--- src/rtl/ram_dumper.sv ---
// ============================================================================
//  Module   : ram_dumper
//  Brief    : Streams a contiguous byte range out of a synchronous RAM as a
//             txReady-gated byte stream with a one-cycle newData strobe.
//             Optional macro DUMPER_NUL_STOP_EN ends the dump at a 8'h00 byte.
//  Revision : 1.0 - initial release
// ============================================================================
`default_nettype none

module ram_dumper #(
  parameter int addrSize = 9
) (
  input  logic                clk,
  input  logic                reset,
  input  logic                start,
  input  logic [addrSize-1:0] startAddr,
  input  logic [addrSize:0]   count,
  output logic                read_rq,
  output logic [addrSize-1:0] addrOut,
  input  logic [7:0]          ramData,
  input  logic                txReady,
  output logic [7:0]          dataOut,
  output logic                newData,
  output logic                busy,
  output logic                done
);

  typedef enum logic [2:0] {
    S_IDLE  = 3'd0,
    S_READ  = 3'd1,
    S_LATCH = 3'd2,
    S_SEND  = 3'd3,
    S_GAP   = 3'd4,
    S_FIN   = 3'd5
  } state_t;

  state_t              state_q, state_d;
  logic [addrSize-1:0] addr_q, addr_d;
  logic [addrSize:0]   remaining_q, remaining_d;
  logic [7:0]          data_q, data_d;
  logic                read_rq_q, read_rq_d;
  logic                new_data_q, new_data_d;
  logic                busy_q, busy_d;
  logic                done_q, done_d;

  always_comb begin
    state_d     = state_q;
    addr_d      = addr_q;
    remaining_d = remaining_q;
    data_d      = data_q;
    unique case (state_q)
      S_IDLE: begin
        if (start) begin
          addr_d      = startAddr;
          remaining_d = count;
          state_d     = (count == '0) ? S_FIN : S_READ;
        end
      end
      S_READ:  state_d = S_LATCH;
      S_LATCH: begin
`ifdef DUMPER_NUL_STOP_EN
        if (ramData == 8'h00) begin
          state_d = S_FIN;
        end else begin
          data_d  = ramData;
          state_d = S_SEND;
        end
`else
        data_d  = ramData;
        state_d = S_SEND;
`endif
      end
      S_SEND: begin
        if (txReady) state_d = S_GAP;
      end
      S_GAP: begin
        remaining_d = remaining_q - 1'b1;
        addr_d      = addr_q + 1'b1;
        state_d     = (remaining_q == {{addrSize{1'b0}}, 1'b1}) ? S_FIN : S_READ;
      end
      S_FIN:   state_d = S_IDLE;
      default: state_d = S_IDLE;
    endcase

    // Outputs are decoded from the next state so each flop is high exactly
    // while the FSM sits in the corresponding state.
    read_rq_d  = (state_d == S_READ);
    new_data_d = (state_d == S_GAP);
    done_d     = (state_d == S_FIN);
    busy_d     = (state_d != S_IDLE);
  end

  always_ff @(posedge clk or negedge reset) begin
    if (!reset) begin
      state_q     <= S_IDLE;
      addr_q      <= '0;
      remaining_q <= '0;
      data_q      <= '0;
      read_rq_q   <= 1'b0;
      new_data_q  <= 1'b0;
      busy_q      <= 1'b0;
      done_q      <= 1'b0;
    end else begin
      state_q     <= state_d;
      addr_q      <= addr_d;
      remaining_q <= remaining_d;
      data_q      <= data_d;
      read_rq_q   <= read_rq_d;
      new_data_q  <= new_data_d;
      busy_q      <= busy_d;
      done_q      <= done_d;
    end
  end

  assign read_rq = read_rq_q;
  assign addrOut = addr_q;
  assign dataOut = data_q;
  assign newData = new_data_q;
  assign busy    = busy_q;
  assign done    = done_q;

endmodule

`default_nettype wire
--- config.mk ---
export PLATFORM = asap7
export DESIGN_NAME = ram_dumper
export DESIGN_NICKNAME = d
export VERILOG_FILES = /design/src/rtl/ram_dumper.sv
export SDC_FILE = /design/constraint.sdc
export NUM_CORES = 1
export LEC_CHECK = 0
export ABC_AREA = 1
export BUFFER_PORTS_ARGS = -buffer_cell BUFx3_ASAP7_75t_R
export CAP_MARGIN = 20
export CORE_AREA = 3 3 13.8 14
export CORNER = TC
export CTS_BUF_LIST = BUFx4_ASAP7_75t_R BUFx8_ASAP7_75t_R BUFx16f_ASAP7_75t_R
export DETAILED_ROUTE_END_ITERATION = 10
export DIE_AREA = 0 0 16.8 17
export GPL_ROUTABILITY_DRIVEN = 0
export GPL_TIMING_DRIVEN = 0
export PLACE_DENSITY = 0.49
export SLEW_MARGIN = 20
export SYNTH_ARGS = -nofsm -noshare
export SYNTH_HDL_FRONTEND = slang
export SYNTH_SLANG_ARGS = --single-unit
export TNS_END_PERCENT = 10
--- constraint.sdc ---
# times in ps, capacitances in fF
create_clock -name clk -period 310 [get_ports clk]
set_input_delay 0 -clock clk [delete_from_list [all_inputs] [get_ports clk]]
set_output_delay 0 -clock clk [all_outputs]
set_load 2 [all_outputs]
# Yosys cells after proc, flatten, opt, wreduce, memory -nomap -nowiden
# Index checks and enable logic that the tools add are counted.
# classes
n_addsub	2
n_eq_ne	9
mux	9
n_reduce_logical	5
# op_table
cell	count
one-hot mux 10 bit (2 select lines)	1
one-hot mux 9 bit (2 select lines)	1
one-hot mux 3 bit (5 select lines)	1
two-way mux 3 bit	4
equality test 10 x 1 -> 1 bit, second input constant	1
zero test 10 bit	1
two-way mux 10 bit	1
subtractor 10 x 1 -> 10 bit, second input constant	1
adder 9 x 1 -> 9 bit, second input constant	1
equality test 3 bit, second input constant	3
two-way mux 9 bit	1
equality test 3 x 1 -> 1 bit, second input constant	2
equality test 3 x 2 -> 1 bit, second input constant	2
zero test 3 bit	1
nonzero test 3 bit	1
!= test 2 bit, second input constant	1
AND reduction 2 bit	1
nonzero test 2 bit	1
# totals
register_bits	34
inputBits	31
wordCells	33

# Depth between registers and ports, before layout
# Gate-level depths: netlist of run 1.
# logic_depth
ltp_word	5
depth_mapped	8
mapped_depth_nobuf	7

# Worst setup path after synthesis of run 1
# OpenSTA, ideal clock, no wires.
# synth_timing
kind	register to register
startpoint	register state_q[2]
endpoint	register addr_q[7], in the netlist addrOut[7]
t_arrival_ps	211.1
required_time_ps	281.9
setup_slack_ps	70.8
stages_incl_launch_ff	6
path_buffers	1
period_less_slack_ps	239.2
cell_sequence	DFFASRHQNx1 INVx3 OAI21x1 BUFx6f NOR2x1 OAI21x1
# synth_between
elab_chain_cells	3
word_cells_on_any_way	6
classes_between	2 x eq/ne; 1 x mux; 3 x reduce/logical
# synth_rtl
element	line	text
start, declared	37	state_t state_q, state_d;
start signal, assigned	104	state_q <= state_d;
equality test 3 bit or zero test 3 bit (tied branches)	51	unique case (state_q)
nonzero test 2 bit (no line) or != test 2 bit (tied branches)	n/a	
AND reduction 2 bit (no line)	n/a	
end signal, assigned	105	addr_q <= addr_d;
end, declared	38	logic [addrSize-1:0] addr_q, addr_d;
# Several ways; a longest one is shown, not always the timed one.
# A chain may end at the register's enable or synchronous reset.

# Final worst setup path of run 1
# layout_timing
startpoint	register state_q[2]
endpoint	register remaining_q[5]
# layout_between
elab_chain_cells	3
word_cells_on_any_way	6
classes_between	2 x eq/ne; 1 x mux; 3 x reduce/logical
# layout_rtl
element	line	text
equality test 3 bit or zero test 3 bit (tied branches)	51	
nonzero test 2 bit (no line) or != test 2 bit (tied branches)	n/a	
AND reduction 2 bit (no line)	n/a	
end signal, assigned	106	remaining_q <= remaining_d;
end, declared	39	logic [addrSize:0] remaining_q, remaining_d;
# Several ways; a longest one is shown, not always the timed one.

==> out/results.txt, run 1 <==
outcome = finished, violations left
failing checks = hold timing
final wirelength = 860 um
NetSw = 366 uW
area share of the largest cell type after synthesis = 38.2%
number of global-route vias before repair = 2573
WHS = -2.19 ps
#FFs+latches synth = 34
register area = 12.9 um^2
CTS tree = built
share of layout cells above drive strength 1 = 38.7%
Max transition margin = 49.8%
setup bufs post-CTS = 0
DRC Markers = 0
GRT Util Overall = 3.62%
gate count after technology mapping = 255
Static Leak = 0.0343 uW
placeable core region = 113 um^2
R2R depth = 6
number of diodes = 0
CP endpoint = remaining_q[5]
CP max FO = 10
critical path startpoint = state_q[2]
final setup TNS = 0 ps
reg2reg end = remaining_q[5]
Post-DRT Antenna Nets = 0
clock buffer count from CTS = 5
mapped cell area = 33.8 um^2
die area = 286 um^2
max cap viols = 0
Worst-path clk slew = 22 ps
ranking of synthesized cells by area = DFFASRHQNx1, NOR2x1, NAND2x1, OAI21x1, AOI21x1
WP data arrival = 323 ps
Flop pwr share = 32.0%
fin. max-slew vios = 0
final hold violation count = 3
Placed Cells = 417
CTS HTree Levels = 2
Die Width = 16.8 um
fin crit share = 91.8%
Remaining Overflow, GRT = 0
WL per Instance = 1.74 um
Yosys warning total = 1
Root Buffer = BUFx4
Worst Setup End Kind = flop
via count = 2688
Post-synth ARST share = 100%
Rows = 39
Final #Nets = 446
min cycle time layout = 284 ps
Clock Sinks = 34
Setup Viol. Count Final = 0
Clk Latency, worst-skew pair = 55 ps
count leader, synth = NOR2x1
P_int = 486 uW
Layout Cells excl Fill = 494
Die H = 17 um
P&R area growth vs syn = 41.6%
switch share = 43.0%
CTS max path bufs = 2
Final Util = 42.3%
kind of critical path = reg -> reg
r2r setup slk = 26 ps
Worst Path Required = 348 ps
dominant synthesized flop cell = DFFASRHQNx1
Worst-Margin Slew = 161 ps
FMAX = 3520 MHz
Cell variety after synth = 31
Multi-input gate area = 17.8 um^2
share of the yosys chip area belonging to registers = 38.2%
initial drt markers = 53
Final HPWL DP = 658 um
Mapped Avg Cell Area = 0.132 um^2
Pre-Repair DR Iteration Count = 2
drt via density = 5.44
Hold Path Class = in -> async
RSZ-0062 raised after global routing = no
power density of the placed cells = 17800 nW/um^2
clock power share = 10.5%
Fillers = 664
crit start category = flop
Yosys top cell by area = DFFASRHQNx1
combinational share of power = 57.4%
largest net degree at the start of global routing = 35
Peak VDD IR = 0.00610 V
RR Startpoint = state_q[2]
Final Skew = 3.24 ps
Starting Density = 29.9%
global-route wire length before repair = 1330 um
synth cell count leaders = NOR2x1, INVx1, DFFASRHQNx1
# IOs = 52
IO Port Bufs = 51
==> stage by stage <==
stage,total power [uW],setup WS [ps],cell area [um^2]
global route,893,16.3,47.8
CTS,861,24.9,47.8
detailed placement,729,39.9,42.0
floorplan,620,70.8,35.2
finish,852,25.5,47.8
global placement,727,39.7,42.0
==> logic make-up (layout without fill, tap and decap cells) <==
group	after synthesis	count (layout)	share of synthesized area, %
buf+inv	51	179	9.02
flops	34	34	38.2
compound gates	61	61	20.2
xor+xnor	1	1	0.475
other cells	1	34	0.129
simple gates	107	107	32.0
==> power groups by stage <==
stage | combinational [uW] | clock, uW | sequential, uW
2_1_floorplan | 349 | 0 | 271
3_3_place_gp | 450 | 0 | 277
3_5_place_dp | 451 | 0 | 277
4_1_cts | 495 | 92.3 | 274
5_1_grt | 519 | 95.4 | 278
6_report | 489 | 89.6 | 273
==> sequential cells by signal (all words and copies together) (netlist names) <==
register     count
addrOut          9
read_rq          1
done             1
busy             1
dataOut          8
state_q          3
newData          1
remaining_q     10
==> cell type report <==
type,count,area share [%]
Multi-Input combinational cell,169,37.2
Sequential cell,34,26.9
Timing Repair Buffer,120,19.8
Tap cell,78,4.75
Inverter,41,3.93
Tie cell,34,3.11
Buffer,10,2.44
Clock buffer,7,1.65
Clock inverter,1,0.122
==> metal layers <==
layer	part of all wire (%)	routed length (um)	GRT usage, %	up-vias
M2	41	354	7.83	1464
M5	6.2	53	1.43	0
M6	0	0	0	0
M1	-	-	-	1086
M7	0	0	0	-
M3	45	383	6.80	97
M4	7.9	68	1.62	41
==> cell usage in the layout (no fill, tap or decap), drive strengths merged, types with 2 or more instances in the layout <==
cell type,instances
BUF,137
NOR2,45
INV,42
DFFASRHQN,34
TIEHI,34
NAND2,33
AO21,19
OAI21,17
AOI21,15
NOR3,8
AND2,8
NAND3,6
OR2,3
AOI22,3
AOI211,2
AND3,2
OAI22,2
OA21,2
==> timing repair <==
item                      4_1_cts  5_1_grt
hold buffers                   69        0
resized for setup               0        0
hold endpoints to repair       68        0
==> critical path: stages (launching register included) <==
cell and delay [ps]:
DFFASRHQNx1 94, INVx3 30, OAI21x1 51, BUFx6f 40, AOI22x1 16, BUFx2 22
NAND2x1 11
==> worst min path at each step <==
| stage | depth (start not counted) | start | end | slack (ps) |
|---|---|---|---|---|
| finish | 3 | reset | dataOut[7] | -2 |
| CTS | 5 | count[4] | remaining_q[4] | 0.2 |
| detailed placement | 1 | reset | dataOut[7] | 20 |
| global placement | 1 | reset | dataOut[7] | 20 |
| floorplan | 0 | reset | addrOut[0] | -21 |
| global route | 5 | count[4] | remaining_q[4] | 0.5 |
(Power assumes the default switching activity.)
==> inputs of run 2 (changes only) <==
--- a/config.mk
+++ b/config.mk
@@ -8,6 +8,8 @@
 export ABC_AREA = 1
 export BUFFER_PORTS_ARGS = -buffer_cell BUFx3_ASAP7_75t_R
 export CAP_MARGIN = 20
+export CELL_PAD_IN_SITES_DETAIL_PLACEMENT = 1
+export CELL_PAD_IN_SITES_GLOBAL_PLACEMENT = 1
 export CORE_AREA = 3 3 13.8 14
 export CORNER = TC
 export CTS_BUF_LIST = BUFx4_ASAP7_75t_R BUFx8_ASAP7_75t_R BUFx16f_ASAP7_75t_R
@@ -15,7 +17,7 @@
 export DIE_AREA = 0 0 16.8 17
 export GPL_ROUTABILITY_DRIVEN = 0
 export GPL_TIMING_DRIVEN = 0
-export PLACE_DENSITY = 0.49
+export PLACE_DENSITY = 0.59
 export SLEW_MARGIN = 20
 export SYNTH_ARGS = -nofsm -noshare
 export SYNTH_HDL_FRONTEND = slang
==> out/results.txt, run 2 (synthesized netlist as in run 1, its figures left out) <==
failing checks = hold timing (unchanged)
Final #Nets = 450 (was 446)
Top reg by flops = remaining_q (unchanged)
Rows = 39 (unchanged)
Remaining Overflow, GRT = 0 (unchanged)
kind of critical path = reg -> reg (unchanged)
setup bufs post-CTS = 0 (unchanged)
highest routed layer = M5 (unchanged)
IO Port Bufs = 51 (unchanged)
wl on M2 = 363 um (was 354 um)
share of layout cells above drive strength 1 = 39.0% (was 38.7%)
CTS HTree Levels = 2 (unchanged)
CTS tree = built (unchanged)
WHS = -0.971 ps (was -2.19 ps)
P&R area growth vs syn = 42.0% (was 41.6%)
drt via density = 5.48 (was 5.44)
largest net degree at the start of global routing = 35 (unchanged)
clock buffer count from CTS = 5 (unchanged)
die area = 286 um^2 (unchanged)
total power = 847 uW (was 852 uW)
placeable core region = 113 um^2 (unchanged)
Layout Cells excl Fill = 496 (was 494)
final setup TNS = 0 ps (unchanged)
Die H = 17 um (unchanged)
Worst Setup End Kind = flop (unchanged)
M3 WL = 394 um (was 383 um)
M4 routed WL = 69 um (was 68 um)
design area = 48.0 um^2 (was 47.8 um^2)
Max transition margin = 49.4% (was 49.8%)
Setup Viol. Count Final = 0 (unchanged)
Largest register FFs = 10 (unchanged)
GRT Util Overall = 3.86% (was 3.62%)
Static Leak = 0.0344 uW (was 0.0343 uW)
Placed Cells = 417 (unchanged)
# IOs = 52 (unchanged)
crit start category = flop (unchanged)
placed instance area = 42.0 um^2 (unchanged)
Final HPWL DP = 692 um (was 658 um)
Die Width = 16.8 um (unchanged)
CTS max path bufs = 2 (unchanged)
CP max FO = 10 (unchanged)
fin. max-slew vios = 0 (unchanged)
Starting Density = 29.9% (unchanged)
Post-DRT Antenna Nets = 0 (unchanged)
Fillers = 794 (was 664)
DRC Markers = 0 (unchanged)
min cycle time layout = 287 ps (was 284 ps)
via count = 2716 (was 2688)
number of global-route vias before repair = 2726 (was 2573)
Worst-path clk slew = 20 ps (was 22 ps)
RSZ-0062 raised after global routing = no (unchanged)
Final Skew = 3.37 ps (was 3.24 ps)
WL per Instance = 1.80 um (was 1.74 um)
commonest cells after routing, fill and taps aside = BUFx2, BUFx3, NOR2x1 (unchanged)
Root Buffer = BUFx4 (unchanged)
final hold violation count = 1 (was 3)
FMAX = 3480 MHz (was 3520 MHz)
initial drt markers = 36 (was 53)
Clk Latency, worst-skew pair = 55 ps (about the same)
Worst-Margin Slew = 162 ps (was 161 ps)
Clock Sinks = 34 (unchanged)
commonest non-fill, non-tap cell in the layout = BUFx2 (unchanged)
power density of the placed cells = 17700 nW/um^2 (was 17800 nW/um^2)
number of diodes = 0 (unchanged)
Hold Path Class = in -> async (unchanged)
Pre-Repair DR Iteration Count = 3 (was 2)
final wirelength = 891 um (was 860 um)
global-route wire length before repair = 1390 um (was 1330 um)
max cap viols = 0 (unchanged)
WP data arrival = 325 ps (was 323 ps)
Peak VDD IR = 0.00479 V (was 0.00610 V)
Worst Path Required = 348 ps (about the same)
fin crit share = 92.6% (was 91.8%)
outcome = finished, violations left (unchanged)
==> run 2: what timing repair did <==
item,in CTS,in global routing
gates resized for setup,0,0
hold buffers,73,0
hold endpoints to repair,68,0
==> run 2: layout make-up <==
class / instances / area [um^2] / share of cell area [%]
sequential: 34 / 12.9 / 26.9
buffer: 10 / 1.17 / 2.43
multi-input combinational: 169 / 17.8 / 37.1
tap: 78 / 2.27 / 4.74
tie: 34 / 1.49 / 3.10
inverter: 41 / 1.88 / 3.92
clock buffer: 6 / 0.685 / 1.43
timing repair buffer: 124 / 9.78 / 20.4
==> run 2: where the power goes <==
| group | internal, uW | total (uW) | switching (uW) |
|---|---|---|---|
| registers | 213 | 274 | 60.8 |
| logic | 229 | 492 | 262 |
| clock network | 40.0 | 81.8 | 41.8 |
==> run 2: worst max-delay path: stages, from the launching register on <==
cell and delay (ps):
DFFASRHQNx1 93, INVx3 29, OAI21x1 52, BUFx6f 40
AOI22x1 16, BUFx2 22, NAND2x1 12
==> run 2: metal layers <==
metal | vias to the layer above | GRT usage [%]
M7 | - | 0
M6 | 0 | 0
M5 | 0 | 1.88
M4 | 36 | 1.73
M3 | 99 | 7.06
M2 | 1489 | 8.26
M1 | 1092 | -
==> run 2: worst paths after layout <==
| kind | from | end | slack (ps) | cells past startpoint |
|---|---|---|---|---|
| setup / recovery | state_q[2] | remaining_q[5] | 23 | 6 |
| hold / removal | reset | dataOut[7] | -1 | 3 |
| setup reg to reg | state_q[2] | remaining_q[5] | 23 | 6 |
| hold reg to reg | remaining_q[3] | remaining_q[3] | 62 | 1 |
| max in group asynchronous | reset | remaining_q[6] | 274 | 3 |
| min in group clk | count[2] | remaining_q[2] | 2 | 5 |
==> run 2: through the flow <==
stage | utilization [%] | setup slack [ps]
global route | 42.4 | 12.4
finish | 42.4 | 23.0
floorplan | - | 70.8
global placement | 37.1 | 38.6
CTS | 42.4 | 24.0
detailed placement | 37.1 | 38.6
==> inputs of run 3 (changes only) <==
--- a/config.mk
+++ b/config.mk
@@ -17,7 +17,7 @@
 export DIE_AREA = 0 0 16.8 17
 export GPL_ROUTABILITY_DRIVEN = 0
 export GPL_TIMING_DRIVEN = 0
-export PLACE_DENSITY = 0.59
+export PLACE_DENSITY = 0.61
 export SLEW_MARGIN = 20
 export SYNTH_ARGS = -nofsm -noshare
 export SYNTH_HDL_FRONTEND = slang
==> out/results.txt, run 3 (synthesized netlist as in run 1, its figures left out) <==
fin crit share = 90.8% (was 92.6%)
Top reg by flops = remaining_q (unchanged)
critical path startpoint = state_q[2] (unchanged)
IO Port Bufs = 51 (unchanged)
Final HPWL DP = 681 um (was 692 um)
Worst Path Required = 349 ps (was 348 ps)
placeable core region = 113 um^2 (unchanged)
Clock Sinks = 34 (unchanged)
R2R depth = 6 (unchanged)
GR Util M2 = 8.05% (was 8.26%)
# IOs = 52 (unchanged)
Largest register FFs = 10 (unchanged)
CP max FO = 10 (unchanged)
largest net degree at the start of global routing = 35 (unchanged)
final setup TNS = 0 ps (unchanged)
placed instance area = 42.0 um^2 (unchanged)
Remaining Overflow, GRT = 0 (unchanged)
commonest cells after routing, fill and taps aside = BUFx2, BUFx3, NOR2x1 (unchanged)
Fillers = 784 (was 794)
via count = 2684 (was 2716)
Worst-Margin Slew = 157 ps (was 162 ps)
design area = 48.1 um^2 (was 48.0 um^2)
clock buffer count from CTS = 5 (unchanged)
crit start category = flop (unchanged)
WL per Instance = 1.81 um (was 1.80 um)
Final Skew = 3.33 ps (was 3.37 ps)
P&R area growth vs syn = 42.4% (was 42.0%)
Starting Density = 29.9% (unchanged)
RSZ-0062 raised after global routing = no (unchanged)
WP data arrival = 321 ps (was 325 ps)
Die H = 17 um (unchanged)
reg2reg end = remaining_q[5] (unchanged)
Final Util = 42.5% (was 42.4%)
Die Width = 16.8 um (unchanged)
Peak VDD IR = 0.00690 V (was 0.00479 V)
min cycle time layout = 282 ps (was 287 ps)
setup bufs post-CTS = 0 (unchanged)
number of diodes = 0 (unchanged)
Post-DRT Antenna Nets = 0 (unchanged)
outcome = finished, violations left (unchanged)
DRC Markers = 0 (unchanged)
global-route wire length before repair = 1440 um (was 1390 um)
FMAX = 3550 MHz (was 3480 MHz)
busiest layer in global routing = M2 (unchanged)
Max transition margin = 51.0% (was 49.4%)
Hold Path Class = in -> async (unchanged)
RR Startpoint = state_q[2] (unchanged)
initial drt markers = 36 (unchanged)
Setup Viol. Count Final = 0 (unchanged)
die area = 286 um^2 (unchanged)
CTS tree = built (unchanged)
failing checks = hold timing (unchanged)
Worst Setup End Kind = flop (unchanged)
commonest non-fill, non-tap cell in the layout = BUFx2 (unchanged)
cts repair resizes = 0 (unchanged)
CTS max path bufs = 2 (unchanged)
Pre-Repair DR Iteration Count = 3 (unchanged)
WHS = -0.957 ps (was -0.971 ps)
PnR worst setup slack = 28.5 ps (was 23.0 ps)
share of layout cells above drive strength 1 = 39.3% (was 39.0%)
Multi-input gate area = 17.8 um^2 (unchanged)
CTS HTree Levels = 2 (unchanged)
Clk Latency, worst-skew pair = 56 ps (was 55 ps)
GRT Util Overall = 3.95% (was 3.86%)
kind of critical path = reg -> reg (unchanged)
pre-CTS setup slack = 39.9 ps (was 38.6 ps)
fin. max-slew vios = 0 (unchanged)
Final #Nets = 451 (was 450)
number of global-route vias before repair = 2882 (was 2726)
register area = 12.9 um^2 (unchanged)
r2r setup slk = 28 ps (was 23 ps)
M4 Use GR = 1.73% (unchanged)
Rows = 39 (unchanged)
max cap viols = 0 (unchanged)
final hold violation count = 3 (was 1)
Root Buffer = BUFx4 (unchanged)
final wirelength = 902 um (was 891 um)
M3 usage = 7.66% (was 7.06%)
drt via density = 5.39 (was 5.48)
power density of the placed cells = 17800 nW/um^2 (was 17700 nW/um^2)
Worst-path clk slew = 21 ps (was 20 ps)
Static Leak = 0.0346 uW (was 0.0344 uW)
## run 3: routing by layer
metal,vias to the layer above,routed length [um]
M7,-,0
M6,0,0
M5,0,66
M4,37,68
M3,92,418
M2,1460,349
M1,1095,-
## run 3: stage by stage
stage | total power, uW | hold slack [ps] | instances
global placement | 726 | 21.1 | 417
global route | 899 | 1.08 | 498
floorplan | 620 | -21.2 | 288
finish | 855 | -0.957 | 498
CTS | 865 | 0.137 | 498
detailed placement | 731 | 21.6 | 417
## run 3: what timing repair did
action,in CTS,in global routing
setup endpoints to repair,0,0
hold buffers,74,0
hold endpoints to repair,68,0
## run 3: final cells by class
type                       instances  share of cell area, %
buffer                            10                   2.42
multi-input combinational        169                   37.0
clock inverter                     1                  0.152
sequential                        34                   26.8
tap                               78                   4.73
inverter                          41                   3.91
clock buffer                       6                   1.42
tie                               34                   3.09
timing repair buffer             125                   20.5
## run 3: critical path: stages (launching register included)
cell and delay [ps]:
DFFASRHQNx1 93, INVx3 29, OAI21x1 49, BUFx6f 40
AOI22x1 15, BUFx2 22, NAND2x1 12
## run 3: worst max path at each step
stage,to,slack (ps),depth (start not counted)
3_3_place_gp,remaining_q[5],42,5
6_report,remaining_q[5],28,6
3_5_place_dp,remaining_q[5],40,5
2_1_floorplan,addrOut[7],71,5
5_1_grt,remaining_q[5],12,6
4_1_cts,remaining_q[5],24,6
## run 3: report_power, final
part / internal (uW) / leakage [uW] / switching (uW)
logic: 230 / 0.0279 / 265
clock network: 41.3 / 0.000912 / 45.8
registers: 213 / 0.00585 / 60.2
total: 484 / 0.0346 / 371
